--- src/rtl/ex_hazard_ctrl_if.sv ---
// Signal bundle between the pipeline datapath and the EX-stage hazard controller.
// master = pipeline side (drives stage info), slave = hazard controller.
interface ex_hazard_ctrl_if;
    logic [4:0]  id_rs;
    logic [4:0]  id_rt;
    logic        id_use_rs;
    logic        id_use_rt;
    logic [4:0]  ex_rd;
    logic        ex_rf_enable;
    logic        ex_load_instr;
    logic        ex_branch_taken;
    logic [4:0]  mem_rd;
    logic        mem_rf_enable;
    logic [4:0]  wb_rd;
    logic        wb_rf_enable;
    logic        pc_ld;
    logic        ifid_ld;
    logic        ifid_flush;
    logic        ex_nop;
    logic [1:0]  fwd_a;
    logic [1:0]  fwd_b;
    logic [1:0]  state;
    logic [15:0] stall_count;

    modport master (
        output id_rs, id_rt, id_use_rs, id_use_rt,
        output ex_rd, ex_rf_enable, ex_load_instr, ex_branch_taken,
        output mem_rd, mem_rf_enable, wb_rd, wb_rf_enable,
        input  pc_ld, ifid_ld, ifid_flush, ex_nop, fwd_a, fwd_b, state, stall_count
    );

    modport slave (
        input  id_rs, id_rt, id_use_rs, id_use_rt,
        input  ex_rd, ex_rf_enable, ex_load_instr, ex_branch_taken,
        input  mem_rd, mem_rf_enable, wb_rd, wb_rf_enable,
        output pc_ld, ifid_ld, ifid_flush, ex_nop, fwd_a, fwd_b, state, stall_count
    );
endinterface

--- src/rtl/ex_hazard_ctrl.sv ---
// EX-stage hazard controller: load-use stalls, taken-branch flushes, operand
// forwarding selects and a saturating stall-cycle counter.
module ex_hazard_ctrl #(
    parameter int LOAD_BUBBLES = 1,
    parameter int BR_BUBBLES   = 1
) (
    input  logic             clk,
    input  logic             reset,
    ex_hazard_ctrl_if.slave  hz
);

    localparam logic [1:0] ST_RUN   = 2'b00;
    localparam logic [1:0] ST_STALL = 2'b01;
    localparam logic [1:0] ST_FLUSH = 2'b10;

    logic [1:0]  state_q, state_d;
    logic [1:0]  cnt_q, cnt_d;
    logic [15:0] stall_count_q, stall_count_d;
    logic        lu;
    logic        pc_ld, ifid_ld, ifid_flush, ex_nop;

    // A load still in EX cannot forward; its result only exists after MEM.
    function automatic logic [1:0] fwd_sel(
        input logic [4:0] src,
        input logic       use_src,
        input logic [4:0] ex_rd,
        input logic       ex_we,
        input logic       ex_load,
        input logic [4:0] mem_rd,
        input logic       mem_we,
        input logic [4:0] wb_rd,
        input logic       wb_we
    );
        logic [1:0] sel;
        sel = 2'b00;
        if (use_src && src != 5'd0) begin
            if (ex_we && !ex_load && ex_rd == src)
                sel = 2'b01;
            else if (mem_we && mem_rd == src)
                sel = 2'b10;
            else if (wb_we && wb_rd == src)
                sel = 2'b11;
        end
        return sel;
    endfunction

    always_comb begin
        lu = hz.ex_load_instr && hz.ex_rf_enable && (hz.ex_rd != 5'd0) &&
             ((hz.id_use_rs && hz.id_rs == hz.ex_rd) ||
              (hz.id_use_rt && hz.id_rt == hz.ex_rd));
    end

    always_comb begin
        state_d    = state_q;
        cnt_d      = cnt_q;
        pc_ld      = 1'b1;
        ifid_ld    = 1'b1;
        ifid_flush = 1'b0;
        ex_nop     = 1'b0;
        case (state_q)
            ST_RUN: begin
                if (hz.ex_branch_taken) begin
                    ifid_flush = 1'b1;
                    ex_nop     = 1'b1;
                    cnt_d      = 2'(BR_BUBBLES - 1);
                    state_d    = (BR_BUBBLES > 1) ? ST_FLUSH : ST_RUN;
                end else if (lu) begin
                    pc_ld   = 1'b0;
                    ifid_ld = 1'b0;
                    ex_nop  = 1'b1;
                    cnt_d   = 2'(LOAD_BUBBLES - 1);
                    state_d = (LOAD_BUBBLES > 1) ? ST_STALL : ST_RUN;
                end
            end
            ST_STALL: begin
                pc_ld   = 1'b0;
                ifid_ld = 1'b0;
                ex_nop  = 1'b1;
                cnt_d   = cnt_q - 2'd1;
                if (cnt_q <= 2'd1) begin
                    cnt_d   = 2'd0;
                    state_d = ST_RUN;
                end
            end
            ST_FLUSH: begin
                ifid_flush = 1'b1;
                ex_nop     = 1'b1;
                cnt_d      = cnt_q - 2'd1;
                if (cnt_q <= 2'd1) begin
                    cnt_d   = 2'd0;
                    state_d = ST_RUN;
                end
            end
            default: begin
                state_d = ST_RUN;
                cnt_d   = 2'd0;
            end
        endcase
        // While reset is held the pipeline must run freely, whatever the inputs say.
        if (!reset) begin
            pc_ld      = 1'b1;
            ifid_ld    = 1'b1;
            ifid_flush = 1'b0;
            ex_nop     = 1'b0;
        end
    end

    always_comb begin
        stall_count_d = stall_count_q;
        if (!pc_ld && stall_count_q != 16'hFFFF)
            stall_count_d = stall_count_q + 16'd1;
    end

    always_ff @(posedge clk or negedge reset) begin
        if (!reset) begin
            state_q       <= ST_RUN;
            cnt_q         <= 2'd0;
            stall_count_q <= 16'd0;
        end else begin
            state_q       <= state_d;
            cnt_q         <= cnt_d;
            stall_count_q <= stall_count_d;
        end
    end

    assign hz.pc_ld       = pc_ld;
    assign hz.ifid_ld     = ifid_ld;
    assign hz.ifid_flush  = ifid_flush;
    assign hz.ex_nop      = ex_nop;
    assign hz.state       = state_q;
    assign hz.stall_count = stall_count_q;
    assign hz.fwd_a = fwd_sel(hz.id_rs, hz.id_use_rs, hz.ex_rd, hz.ex_rf_enable,
                              hz.ex_load_instr, hz.mem_rd, hz.mem_rf_enable,
                              hz.wb_rd, hz.wb_rf_enable);
    assign hz.fwd_b = fwd_sel(hz.id_rt, hz.id_use_rt, hz.ex_rd, hz.ex_rf_enable,
                              hz.ex_load_instr, hz.mem_rd, hz.mem_rf_enable,
                              hz.wb_rd, hz.wb_rf_enable);

endmodule

--- src/flat_wrapper.sv ---
// flat-port wrapper written by rule: the top's interface ports become plain ports
module ex_hazard_ctrl_flat 
#(
    parameter int LOAD_BUBBLES = 1,
    parameter int BR_BUBBLES   = 1
)
  (clk, reset, hz_id_rs, hz_id_rt, hz_id_use_rs, hz_id_use_rt, hz_ex_rd, hz_ex_rf_enable, hz_ex_load_instr, hz_ex_branch_taken, hz_mem_rd, hz_mem_rf_enable, hz_wb_rd, hz_wb_rf_enable, hz_pc_ld, hz_ifid_ld, hz_ifid_flush, hz_ex_nop, hz_fwd_a, hz_fwd_b, hz_state, hz_stall_count);
  ex_hazard_ctrl_if hz_i ();
  input  logic clk;
  input  logic reset;
  input wire logic [$bits(hz_i.id_rs)-1:0] hz_id_rs;
  input wire logic [$bits(hz_i.id_rt)-1:0] hz_id_rt;
  input wire logic [$bits(hz_i.id_use_rs)-1:0] hz_id_use_rs;
  input wire logic [$bits(hz_i.id_use_rt)-1:0] hz_id_use_rt;
  input wire logic [$bits(hz_i.ex_rd)-1:0] hz_ex_rd;
  input wire logic [$bits(hz_i.ex_rf_enable)-1:0] hz_ex_rf_enable;
  input wire logic [$bits(hz_i.ex_load_instr)-1:0] hz_ex_load_instr;
  input wire logic [$bits(hz_i.ex_branch_taken)-1:0] hz_ex_branch_taken;
  input wire logic [$bits(hz_i.mem_rd)-1:0] hz_mem_rd;
  input wire logic [$bits(hz_i.mem_rf_enable)-1:0] hz_mem_rf_enable;
  input wire logic [$bits(hz_i.wb_rd)-1:0] hz_wb_rd;
  input wire logic [$bits(hz_i.wb_rf_enable)-1:0] hz_wb_rf_enable;
  output wire logic [$bits(hz_i.pc_ld)-1:0] hz_pc_ld;
  output wire logic [$bits(hz_i.ifid_ld)-1:0] hz_ifid_ld;
  output wire logic [$bits(hz_i.ifid_flush)-1:0] hz_ifid_flush;
  output wire logic [$bits(hz_i.ex_nop)-1:0] hz_ex_nop;
  output wire logic [$bits(hz_i.fwd_a)-1:0] hz_fwd_a;
  output wire logic [$bits(hz_i.fwd_b)-1:0] hz_fwd_b;
  output wire logic [$bits(hz_i.state)-1:0] hz_state;
  output wire logic [$bits(hz_i.stall_count)-1:0] hz_stall_count;
  assign hz_i.id_rs = hz_id_rs;
  assign hz_i.id_rt = hz_id_rt;
  assign hz_i.id_use_rs = hz_id_use_rs;
  assign hz_i.id_use_rt = hz_id_use_rt;
  assign hz_i.ex_rd = hz_ex_rd;
  assign hz_i.ex_rf_enable = hz_ex_rf_enable;
  assign hz_i.ex_load_instr = hz_ex_load_instr;
  assign hz_i.ex_branch_taken = hz_ex_branch_taken;
  assign hz_i.mem_rd = hz_mem_rd;
  assign hz_i.mem_rf_enable = hz_mem_rf_enable;
  assign hz_i.wb_rd = hz_wb_rd;
  assign hz_i.wb_rf_enable = hz_wb_rf_enable;
  assign hz_pc_ld = hz_i.pc_ld;
  assign hz_ifid_ld = hz_i.ifid_ld;
  assign hz_ifid_flush = hz_i.ifid_flush;
  assign hz_ex_nop = hz_i.ex_nop;
  assign hz_fwd_a = hz_i.fwd_a;
  assign hz_fwd_b = hz_i.fwd_b;
  assign hz_state = hz_i.state;
  assign hz_stall_count = hz_i.stall_count;
  ex_hazard_ctrl #(.LOAD_BUBBLES(LOAD_BUBBLES), .BR_BUBBLES(BR_BUBBLES)) u_core (.clk(clk), .reset(reset), .hz(hz_i));
endmodule
--- config.mk ---
export PLATFORM = asap7
export DESIGN_NAME = ex_hazard_ctrl_flat
export DESIGN_NICKNAME = d
export VERILOG_FILES = /design/src/rtl/ex_hazard_ctrl_if.sv /design/src/rtl/ex_hazard_ctrl.sv /design/src/flat_wrapper.sv
export SDC_FILE = /design/constraint.sdc
export NUM_CORES = 1
export LEC_CHECK = 0
export BUFFER_PORTS_ARGS = -buffer_cell BUFx2_ASAP7_75t_R
export CAP_MARGIN = 10
export CORE_ASPECT_RATIO = 1.1
export CORE_MARGIN = 1
export CORE_UTILIZATION = 30
export CORNER = TC
export DETAILED_ROUTE_END_ITERATION = 10
export SYNTH_ARGS = -nofsm -noshare
export SYNTH_HDL_FRONTEND = slang
export SYNTH_SLANG_ARGS = --single-unit
--- constraint.sdc ---
# times in ps, capacitances in fF
create_clock -name clk -period 610 [get_ports clk]
set_input_delay 61 -clock clk [delete_from_list [all_inputs] [get_ports clk]]
set_output_delay 61 -clock clk [all_outputs]
set_load 3 [all_outputs]
# After elaboration in Yosys (flattened, before gate mapping)
# Index checks and enable logic that the tools add are counted.
dict set report op_classes {
  muxes 25
  n_addsub 2
  reduce_logical 24
  order_cmp 1
  n_eq_ne 13
}
# cell n
set op_table {}
lappend op_table {{equality test 5 bit} 8}
lappend op_table {{two-way mux 2 bit} 12}
lappend op_table {{adder 16 x 1 -> 16 bit, second input constant} 1}
lappend op_table {{inequality test 16 bit, second input constant} 1}
lappend op_table {{logical AND 1 bit} 15}
lappend op_table {{nonzero test 5 bit} 3}
lappend op_table {{two-way mux 1 bit} 8}
lappend op_table {{one-hot mux 2 bit (2 select lines)} 2}
lappend op_table {{one-hot mux 1 bit (2 select lines)} 3}
lappend op_table {{inequality test 3 x 2 -> 1 bit, second input constant} 1}
lappend op_table {{equality test 2 x 1 -> 1 bit, second input constant} 1}
lappend op_table {{equality test 2 bit, second input constant} 1}
lappend op_table {{<= comparator 2 x 1 -> 1 bit, second input constant} 1}
lappend op_table {{zero test 1 bit} 2}
lappend op_table {{zero test 2 bit} 1}
lappend op_table {{inequality test 2 x 1 -> 1 bit, second input constant} 1}
lappend op_table {{AND reduction 2 bit} 1}
lappend op_table {{OR reduction 2 bit} 1}
lappend op_table {{subtractor 2 x 1 -> 2 bit, second input constant} 1}
lappend op_table {{logical OR 1 bit} 1}
dict set report totals {
  input_bits 34
  word_cells 68
  ff_bits 20
}

# Depth between registers and ports, before layout
# Gate-level depths: netlist of the first run.
dict set report depth {
  depth_word 10
  ltp_mapped 7
}

# Worst setup path after synthesis of the first run
# Ideal clock, no wire load.
dict set report synth_timing {
  path_kind {register to register}
  from {register u_core.stall_count_q[1], in the netlist u_core.hz.stall_count[1]}
  to {register u_core.stall_count_q[10], in the netlist u_core.hz.stall_count[10]}
  required_time_ps 581.9
  arrival_time_ps 318.3
  slack_ps 263.6
  path_stages_with_launch 8
  path_cell_list {DFFASRHQNx1 OR5x2 OR5x1 OA211x2 NAND2x2 BUFx6f OR3x1 XNOR2x1}
}
dict set report synth_between {
  elab_chain_len 2
}
# element line
set synth_rtl {}
lappend synth_rtl {{start: declaration} ex_hazard_ctrl.sv:18} ;# logic [15:0] stall_count_q, stall_count_d;
lappend synth_rtl {{start signal: assignment} ex_hazard_ctrl.sv:122} ;# stall_count_q <= stall_count_d;
lappend synth_rtl {{branches (longest 2 deep; another with adder 16 x 1 -> 16 bit)} --}
# Parallel ways; which one is timed is not known.
# A chain may end at the register's enable or synchronous reset.

# Worst setup path in the final report of the first run
dict set report layout_timing {
  from {register u_core.stall_count_q[1], in the netlist u_core.hz.stall_count[1]}
  to {register u_core.stall_count_q[4], in the netlist u_core.hz.stall_count[4]}
}
# Same word-level chain as after synthesis.

==> results.md, run 1 <==
* Worst relative slew slack at 74.78%
* Clk pwr share at 32.5%
* Port bufs at 57
* GP Congestion at 0.5257
* DP HPWL at 397.1 um
* Status: completed
* Antenna diodes at 0
* CTS tree: done
* Synth Area per Inst at 0.1331 um2
* Synth area leaders: DFFASRHQNx1, XNOR2x2, INVx1, AND2x2, OR3x1
* Global-route wire length before repair at 728 um
* Synth Flop Type: DFFASRHQNx1
* CP required at 641 ps
* Final hold viol count at 0
* TritonCTS buffer count at 3
* Cell taking the most area after synthesis: DFFASRHQNx1
* Postcts setup bufs at 0
* IO Count at 60
* Post-layout util at 40.39%
* Vert. Die Dim at 10.72 um
* Fill cells at 357
* CTS max path bufs at 2
* DRC errors left at 0
* Leak pwr at 21.77 nW
* M3 wire len at 205 um
* Max reg flops at 16
* Initial Utilization at 30.48%
* 1st-iter DRT viols at 29
* DRT M2 WL at 166 um
* Synth cell types at 32
* Power density cells at 2298 nW/um2
* Slowest stage delay, CP at 82 ps
* Critical Setup Path Class: reg2reg
* Net count, final at 264
* Post-route minimum period at 361.4 ps
* Clock Latency Late Sink at 44 ps
* # H-tree levels at 1
* Peak Freq at 2.767 GHz
* Cts hold-fix bufs at 0
* Final setup fails at 0
* Post-Place Cells at 289
* Worst-path clk slew at 29 ps
* Ys Warns at 1
* CTS sink cnt at 16
* Setup tns final at 0 ps
* Worst-Margin Slew at 80.72 ps
* Final non-filler cell total at 293
* Crit end category: flip-flop
* Most used cell, CP: OR5x2
* Largest net degree at the start of global routing at 20
* CTS Root Cell: BUFx2
* Area Growth Syn to Fin at 32.51%
* Total GRT Usage at 5.339%
* Fraction of layout cells with a size suffix above 1 at 51.53%
* NetSw at 0.00002030 W
* RSZ-0062 raised after global routing: false
* Share of the synthesized area in the top cell type at 29.21%
* CP arrival at 393 ps
* Post-CTS resize count at 0
* Buf/Inv on CP at 0
* Count leader, synth: XNOR2x2
* Routed WL per cell at 1.553 um
* Die area at 106.5 um2
* Peak supply drop at 0.5014 mV
* Die X at 9.931 um
* Sequential-to-total area share from yosys stat at 29.21%
* Syn Inst Count at 156
* Mapped cell area at 20.76 um2
* Worst-path fanout max at 15
* Clk_skew at 3.184 ps
* Crit path max-delay family: simple AND/OR/NAND/NOR gates
* Vias in the first global route at 1635
* Sw Ratio at 32.10%
* Crit-path slowest cell: DFFASRHQNx1
* Slew Limit Fails at 0
* M4 WL at 67 um
* Startpoint types: flip-flop
* #FFs+latches synth at 16
* HP Class: in2async
* DR pass1 iterations at 2
* Top cells by count, synth: XNOR2x2, INVx1, DFFASRHQNx1, AND2x2, OR3x1
* Internal at 0.00004291 W
* Period utilisation layout at 59.25%
* Maxcap violations at 0
* Core Rows at 32
* Combinational share of power at 34.5%
* CP Cell Sequence: OR5x2 > OR5x1 > OA211x2 > NAND2x2 > OR5x2 > XNOR2x2
* Total number of vias at 1607
* Async SR Flop Fraction at 100.0%
* Reg power frac at 33.0%
* Final ANT Viol Nets at 0
* WL final at 455 um
* GRT Residual Overflow at 0
* Via-per-instance ratio at 5.485
* CORE AREA at 68.12 um2
==> per-layer routing <==
layer	part of all wire (%)	GRT usage, %
M3	45	10.25
M4	15	3.836
M6	0	0
M5	3.3	1.543
M7	0	0
M2	36	10.61
==> path summary, 6_finish.rpt <==
| kind | from | to | slack [ps] | cells past startpoint |
|---|---|---|---|---|
| min reg2reg | u_core.hz.stall_count[13] | u_core.hz.stall_count[13] | 62 | 1 |
| min in group clk | u_core.hz.stall_count[13] | u_core.hz.stall_count[13] | 62 | 1 |
| max | u_core.hz.stall_count[1] | u_core.hz.stall_count[4] | 249 | 6 |
| max in group asynchronous | reset | u_core.hz.stall_count[1] | 566 | 1 |
| max reg2reg | u_core.hz.stall_count[1] | u_core.hz.stall_count[4] | 249 | 6 |
| min | reset | u_core.hz.stall_count[8] | 20 | 1 |
==> cells by family (layout without fill, tap and decap cells) <==
logic type / after synthesis / in the layout / synth area share, %
other cells: 2 / 18 / 0.4213
simple gates: 54 / 54 / 24.93
flops: 16 / 16 / 29.21
xor+xnor: 34 / 34 / 26.54
buf+inv: 30 / 87 / 7.233
compound gates: 20 / 20 / 11.66
==> power groups by stage <==
stage                     logic (W)  registers, W  clock network (W)
after floorplan           0.0000137     0.0000215                  0
after global placement    0.0000219     0.0000215                  0
after detailed placement  0.0000219     0.0000216                  0
after CTS                 0.0000219     0.0000208          0.0000209
after global routing      0.0000228     0.0000209          0.0000221
final                     0.0000218     0.0000209          0.0000206
==> final cells by class <==
class                   instances  area, um2  area share (%)
inverters                      26      1.137           4.134
well taps                      64      1.866           6.783
multi-input cells             108      13.11           47.64
flip-flops and latches         16      6.065           22.05
repair buffers                 57      4.155           15.10
tie cells                      18     0.7873           2.862
clock buffers                   4     0.3937           1.431
==> cell usage in the layout, fill, tap and decap left out, types with 2 or more instances in the layout <==
cell type,n
TIELOx1,2
OR2x2,2
OR3x1,8
BUFx2,60
XNOR2x2,30
OR5x2,2
TIEHIx1,16
OR4x1,2
OAI21x1,3
OR5x1,3
AO21x1,5
OA21x2,3
AND2x2,12
INVx1,26
AOI22x1,2
OA222x2,2
AND5x1,2
NOR2x1,4
DFFASRHQNx1,16
AND4x1,4
XNOR2x1,4
OR4x2,2
AND3x1,6
NAND2x1,5
==> metrics by stage <==
stage          instance area (um2)  setup slack [ps]  total power (W)  hold slack (ps)
3_3_place_gp                 27.12             256.9       0.00004341            62.94
2_1_floorplan                21.46             263.6       0.00003521            39.84
5_1_grt                      27.51             239.7       0.00006577            19.29
4_1_cts                      27.51             250.5       0.00006367            21.05
6_report                     27.51             248.6       0.00006323            20.41
3_5_place_dp                 27.12             252.4       0.00004343            63.58
Note: power is estimated with default switching activity, not from simulation.
==> inputs of run 2 (changes only) <==
clock period = 350 ps   (was 610 ps; I/O delays follow)
==> run 2 against run 1 <==
  * Total power is 59% higher
  * Die area stayed put
  * Clock skew is 0.21 ps lower
  * Sequential power is 71% higher
  * Critical path depth stayed put
  * Sequential cell count stayed put
  * Clock power is 21% higher
  * Wire length is 0.22% lower
  * Combinational power is 82% higher
  * Core utilization is 0.64 points higher
  * Largest cell class unchanged
==> results.md, run 2 (synthesis results as in run 1) <==
* Status: completed (unchanged)
* # H-tree levels at 1 (unchanged)
* CTS tree: done (unchanged)
* Reg power frac at 35.6% (was 33.0%)
* Internal at 0.00006627 W (was 0.00004291 W)
* Die area at 106.5 um2 (unchanged)
* M3 wire len at 218 um (was 205 um)
* Final hold viol count at 0 (unchanged)
* DRC errors left at 0 (unchanged)
* Port bufs at 57 (unchanged)
* Vias in the first global route at 1622 (was 1635)
* Period utilisation layout at 95.69% (was 59.25%)
* Crit-path slowest cell: DFFASRHQNx1 (unchanged)
* GP Congestion at 0.5183 (was 0.5257)
* Slew Limit Fails at 0 (unchanged)
* Power density cells at 3594 nW/um2 (was 2298 nW/um2)
* Area Growth Syn to Fin at 34.62% (was 32.51%)
* RSZ-0062 raised after global routing: false (unchanged)
* Most used cell, CP: OR5x2 (unchanged)
* CP required at 380 ps (was 641 ps)
* Cts hold-fix bufs at 0 (unchanged)
* Antenna diodes at 0 (unchanged)
* Slowest stage delay, CP at 68 ps (was 82 ps)
* CTS sink cnt at 16 (unchanged)
* R2r endpoint: u_core.hz.stall_count[4] (unchanged)
* Peak supply drop at 0.7423 mV (was 0.5014 mV)
* WL final at 454 um (was 455 um)
* Post-route minimum period at 334.9 ps (was 361.4 ps)
* Crit end category: flip-flop (unchanged)
* Hold Worst Slack at 5.080 ps (was 20.41 ps)
* Commonest non-fill, non-tap cell in the layout: BUFx2 (unchanged)
* Total power draw at 0.0001004 W (was 0.00006323 W)
* CP arrival at 365 ps (was 393 ps)
* Setup tns final at 0 ps (unchanged)
* Total number of vias at 1616 (was 1607)
* Sw Ratio at 34.00% (was 32.10%)
* Fill cells at 363 (was 357)
* IO Count at 60 (unchanged)
* Total GRT Usage at 5.345% (was 5.339%)
* Vert. Die Dim at 10.72 um (unchanged)
* Maxcap violations at 0 (unchanged)
* Fraction of layout cells with a size suffix above 1 at 52.77% (was 51.53%)
* Net count, final at 271 (was 264)
* Initial Utilization at 30.48% (unchanged)
* Reg2reg start: u_core.hz.stall_count[3] (was u_core.hz.stall_count[1])
* NetSw at 0.00003415 W (was 0.00002030 W)
* CTS max path bufs at 2 (unchanged)
* Critical path endpoint: u_core.hz.stall_count[4] (unchanged)
* Peak Freq at 2.986 GHz (was 2.767 GHz)
* Final ANT Viol Nets at 0 (unchanged)
* Postcts setup bufs at 0 (unchanged)
* Worst relative slew slack at 79.06% (was 74.78%)
* GRT Residual Overflow at 0 (unchanged)
* Largest net degree at the start of global routing at 19 (was 20)
* Post-CTS resize count at 0 (unchanged)
* Clock Latency Late Sink at 43 ps (was 44 ps)
* Worst-path fanout max at 15 (unchanged)
* CP Cell Sequence: OR5x2 > OR5x1 > OA211x2 > NAND2x2 > OR5x2 > XNOR2x2 (unchanged)
* Worst path depth at 6 (unchanged)
* Routed WL per cell at 1.518 um (was 1.553 um)
* Critical Setup Path Class: reg2reg (unchanged)
* Crit path max-delay family: simple AND/OR/NAND/NOR gates (unchanged)
* Core Rows at 32 (unchanged)
* CP Launch Point: u_core.hz.stall_count[3] (was u_core.hz.stall_count[1])
* M4 WL at 68 um (was 67 um)
* TritonCTS buffer count at 3 (unchanged)
* R2r setup slk at 15 ps (was 249 ps)
* CTS Root Cell: BUFx2 (unchanged)
* DR pass1 iterations at 5 (was 2)
* Leak pwr at 22.83 nW (was 21.77 nW)
* Clk_skew at 2.970 ps (was 3.184 ps)
* CORE AREA at 68.12 um2 (unchanged)
* Commonest cells after routing, fill and taps aside: BUFx2, XNOR2x2, INVx1 (unchanged)
* Worst-Margin Slew at 66.99 ps (was 80.72 ps)
* Combinational share of power at 39.5% (was 34.5%)
* HP Class: in2async (unchanged)
* Worst-path clk slew at 27 ps (was 29 ps)
* DP HPWL at 406.7 um (was 397.1 um)
* DRT M2 WL at 155 um (was 166 um)
* Via-per-instance ratio at 5.405 (was 5.485)
* Clk pwr share at 24.9% (was 32.5%)
* Die X at 9.931 um (unchanged)
* Buf/Inv on CP at 0 (unchanged)
* Global-route wire length before repair at 723 um (was 728 um)
* Worst Reg-to-Reg Cells at 6 (unchanged)
* Max reg flops at 16 (unchanged)
* Startpoint types: flip-flop (unchanged)
* 1st-iter DRT viols at 8 (was 29)
* Final setup fails at 0 (unchanged)
==> run 2: metrics by stage <==
step | area [um2] | setup WS [ps] | instances | utilization (%)
final | 27.95 | 15.07 | 299 | 41.03
after global routing | 27.95 | 7.150 | 299 | 41.03
after CTS | 27.95 | 15.48 | 299 | 41.03
after detailed placement | 27.73 | 17.18 | 296 | 40.71
after global placement | 27.73 | 19.99 | 296 | 40.71
after floorplan | 21.46 | 3.648 | 172 | -
==> run 2: layer usage <==
metal	track usage (%)	share of wire, %	vias to the layer above
M7	0	0	-
M5	1.381	2.4	0
M3	11.18	48	99
M6	0	0	0
M2	9.799	34	845
M1	-	-	655
M4	3.721	15	17
==> run 2: power groups by stage <==
stage               registers [W]   logic, W  clock network (W)
floorplan               0.0000375  0.0000239                  0
global route            0.0000358  0.0000414          0.0000269
detailed placement      0.0000369  0.0000398                  0
finish                  0.0000357  0.0000397          0.0000250
CTS                     0.0000357  0.0000399          0.0000257
global placement        0.0000369  0.0000397                  0
==> run 2: worst min-delay path by stage <==
| stage | start | endpoint | depth (start not counted) |
|---|---|---|---|
| after floorplan | reset | u_core.hz.stall_count[0] | 0 |
| after global placement | reset | u_core.hz.stall_count[8] | 2 |
| after detailed placement | reset | u_core.hz.stall_count[9] | 2 |
| after CTS | reset | u_core.hz.stall_count[9] | 2 |
| after global routing | reset | u_core.hz.stall_count[10] | 2 |
| final | reset | u_core.hz.stall_count[8] | 2 |
==> run 2: area by class of cell <==
class                           count  area (um2)  share of cell area (%)
Clock buffer                        3      0.2187                  0.7825
Multi-Input combinational cell    108       13.11                   46.90
Tie cell                           18      0.7873                   2.817
Tap cell                           64       1.866                   6.677
Sequential cell                    16       6.065                   21.70
Timing Repair Buffer               64       4.768                   17.06
Inverter                           26       1.137                   4.069
==> inputs of run 3 (changes only) <==
CELL_PAD_IN_SITES_DETAIL_PLACEMENT = 2   (was default)
CELL_PAD_IN_SITES_GLOBAL_PLACEMENT = 2   (was default)
PLACE_DENSITY_LB_ADDON = 0.1   (was default)
==> run 3 against run 2 <==
  * Final area up 1.6%
  * First-iteration DRC count rose to 2.5 times the previous value
  * Fmax up 0.59%
  * Clock-buffer cell count up 1
  * Sequential share of layout area down 0.33 points
  * Critical path depth unchanged
  * Clock power up 44%
  * Critical endpoint is now u_core.hz.stall_count[6]
  * Highest routed layer unchanged
==> results.md, run 3 (synthesis results as in run 1) <==
* Vert. Die Dim at 10.72 um (unchanged)
* Core Rows at 32 (unchanged)
* Global-route wire length before repair at 889 um (was 723 um)
* Largest net degree at the start of global routing at 19 (unchanged)
* Power density cells at 3957 nW/um2 (was 3594 nW/um2)
* Critical Setup Path Class: reg2reg (unchanged)
* Worst-path fanout max at 14 (was 15)
* Crit-path slowest cell: DFFASRHQNx1 (unchanged)
* # H-tree levels at 1 (unchanged)
* Design Area, Final at 28.39 um2 (was 27.95 um2)
* Die area at 106.5 um2 (unchanged)
* IO Count at 60 (unchanged)
* CORE AREA at 68.12 um2 (unchanged)
* WL final at 566 um (was 454 um)
* 1st-iter DRT viols at 20 (was 8)
* Reg power frac at 31.7% (was 35.6%)
* Max reg flops at 16 (unchanged)
* Startpoint types: flip-flop (unchanged)
* Fraction of layout cells with a size suffix above 1 at 53.56% (was 52.77%)
* CP arrival at 360 ps (was 365 ps)
* DR pass1 iterations at 2 (was 5)
* Vias in the first global route at 1884 (was 1622)
* Via-per-instance ratio at 5.637 (was 5.405)
* Post-route minimum period at 333.0 ps (was 334.9 ps)
* Internal at 0.00007572 W (was 0.00006627 W)
* Buf/Inv on CP at 0 (unchanged)
* Antenna diodes at 0 (unchanged)
* CP Cell Sequence: OR5x2 > OR5x1 > OA211x2 > NAND2x2 > OR3x1 > XNOR2x2 (was OR5x2 > OR5x1 > OA211x2 > NAND2x2 > OR5x2 > XNOR2x2)
* Commonest cells after routing, fill and taps aside: BUFx2, XNOR2x2, INVx1 (unchanged)
* Peak supply drop at 1.226 mV (was 0.7423 mV)
* GP Congestion at 0.5331 (was 0.5183)
* Crit end category: flip-flop (unchanged)
* TritonCTS buffer count at 3 (unchanged)
* NetSw at 0.00003660 W (was 0.00003415 W)
* Sw Ratio at 32.58% (was 34.00%)
* Final ANT Viol Nets at 0 (unchanged)
* M3 wire len at 299 um (was 218 um)
* Status: completed (unchanged)
* Commonest non-fill, non-tap cell in the layout: BUFx2 (unchanged)
* Worst-Margin Slew at 57.74 ps (was 66.99 ps)
* HP Class: in2async (unchanged)
* Post-CTS resize count at 0 (unchanged)
* CTS tree: done (unchanged)
* Clock Latency Late Sink at 45 ps (was 43 ps)
* Maxcap violations at 0 (unchanged)
* Cts hold-fix bufs at 0 (unchanged)
* Hold Worst Slack at 3.613 ps (was 5.080 ps)
* M4 WL at 31 um (was 68 um)
* Initial Utilization at 30.48% (unchanged)
* Dpl cell area at 27.73 um2 (unchanged)
* Period utilisation layout at 95.13% (was 95.69%)
* Net count, final at 274 (was 271)
* DRC errors left at 0 (unchanged)
* Final hold viol count at 0 (unchanged)
* Total number of vias at 1708 (was 1616)
* Final non-filler cell total at 303 (was 299)
* Worst-path clk slew at 31 ps (was 27 ps)
* Worst relative slew slack at 81.96% (was 79.06%)
* Leak pwr at 23.69 nW (was 22.83 nW)
* Crit path max-delay family: simple AND/OR/NAND/NOR gates (unchanged)
* CTS max path bufs at 2 (unchanged)
* Die X at 9.931 um (unchanged)
* Slew Limit Fails at 0 (unchanged)
* CTS sink cnt at 16 (unchanged)
* Combinational share of power at 36.1% (was 39.5%)
* Final setup fails at 0 (unchanged)
* Peak Freq at 3.003 GHz (was 2.986 GHz)
* CTS Root Cell: BUFx2 (unchanged)
* Post-Place Cells at 296 (unchanged)
* GRT Residual Overflow at 0 (unchanged)
* Area Growth Syn to Fin at 36.73% (was 34.62%)
* DP HPWL at 504.8 um (was 406.7 um)
* Total GRT Usage at 6.683% (was 5.345%)
* RSZ-0062 raised after global routing: false (unchanged)
* Port bufs at 57 (unchanged)
* CP required at 378 ps (was 380 ps)
* DRT M2 WL at 199 um (was 155 um)
* Slowest stage delay, CP at 69 ps (was 68 ps)
* Setup tns final at 0 ps (unchanged)
* Clk pwr share at 32.2% (was 24.9%)
* Routed WL per cell at 1.868 um (was 1.518 um)
* Clk_skew at 5.006 ps (was 2.970 ps)
[run 3: changes by cell type in the layout (fill, tap and decap cells not counted)]
cell	change
BUFx3	+3
BUFx8	+1
[run 3: cell type report]
cell class | instances | area [um2]
Clock buffer | 4 | 0.3937
Sequential cell | 16 | 6.065
Tie cell | 18 | 0.7873
Inverter | 26 | 1.137
Multi-Input combinational cell | 108 | 13.11
Fill cell | 478 | 39.73
Tap cell | 64 | 1.866
Timing Repair Buffer | 67 | 5.030
[run 3: power by group through the flow]
stage	registers, W	logic, W	clock network (W)
after floorplan	0.0000375	0.0000239	0
after global placement	0.0000369	0.0000398	0
after detailed placement	0.0000369	0.0000408	0
after CTS	0.0000357	0.0000408	0.0000367
after global routing	0.0000357	0.0000426	0.0000382
final	0.0000357	0.0000406	0.0000361
[run 3: metrics by stage]
step | power [W] | setup slack (ps) | util (%)
floorplan | 0.00006135 | 3.648 | -
global placement | 0.00007677 | 18.14 | 40.71
detailed placement | 0.00007770 | 10.56 | 40.71
CTS | 0.0001132 | 8.481 | 41.29
global route | 0.0001165 | 5.347 | 41.67
finish | 0.0001123 | 17.03 | 41.67
[run 3: worst paths after layout]
check | depth (start not counted) | startpoint | end | slack [ps]
max in group asynchronous | 2 | reset | u_core.hz.stall_count[0] | 324
min in group clk | 4 | hz_ex_load_instr | u_core.hz.stall_count[15] | 57
worst max register to register | 6 | u_core.hz.stall_count[3] | u_core.hz.stall_count[6] | 17
worst max-delay path | 6 | u_core.hz.stall_count[3] | u_core.hz.stall_count[6] | 17
worst min register to register | 1 | u_core.hz.stall_count[13] | u_core.hz.stall_count[13] | 62
worst min-delay path | 2 | reset | u_core.hz.stall_count[13] | 4
[run 3: repair_timing]
item	4_1_cts	5_1_grt
setup buffers	0	3
endpoints found under the hold margin	0	0
endpoints found under the setup margin	0	1
[run 3: routing by layer]
metal / up-vias / share of wire [%] / global-route usage [%]
M6: 0 / 0 / 0
M1: 663 / - / -
M2: 930 / 35 / 12.63
M3: 78 / 53 / 15.21
M7: - / 0 / 0
M4: 37 / 5.5 / 2.186
M5: 0 / 6.4 / 2.234
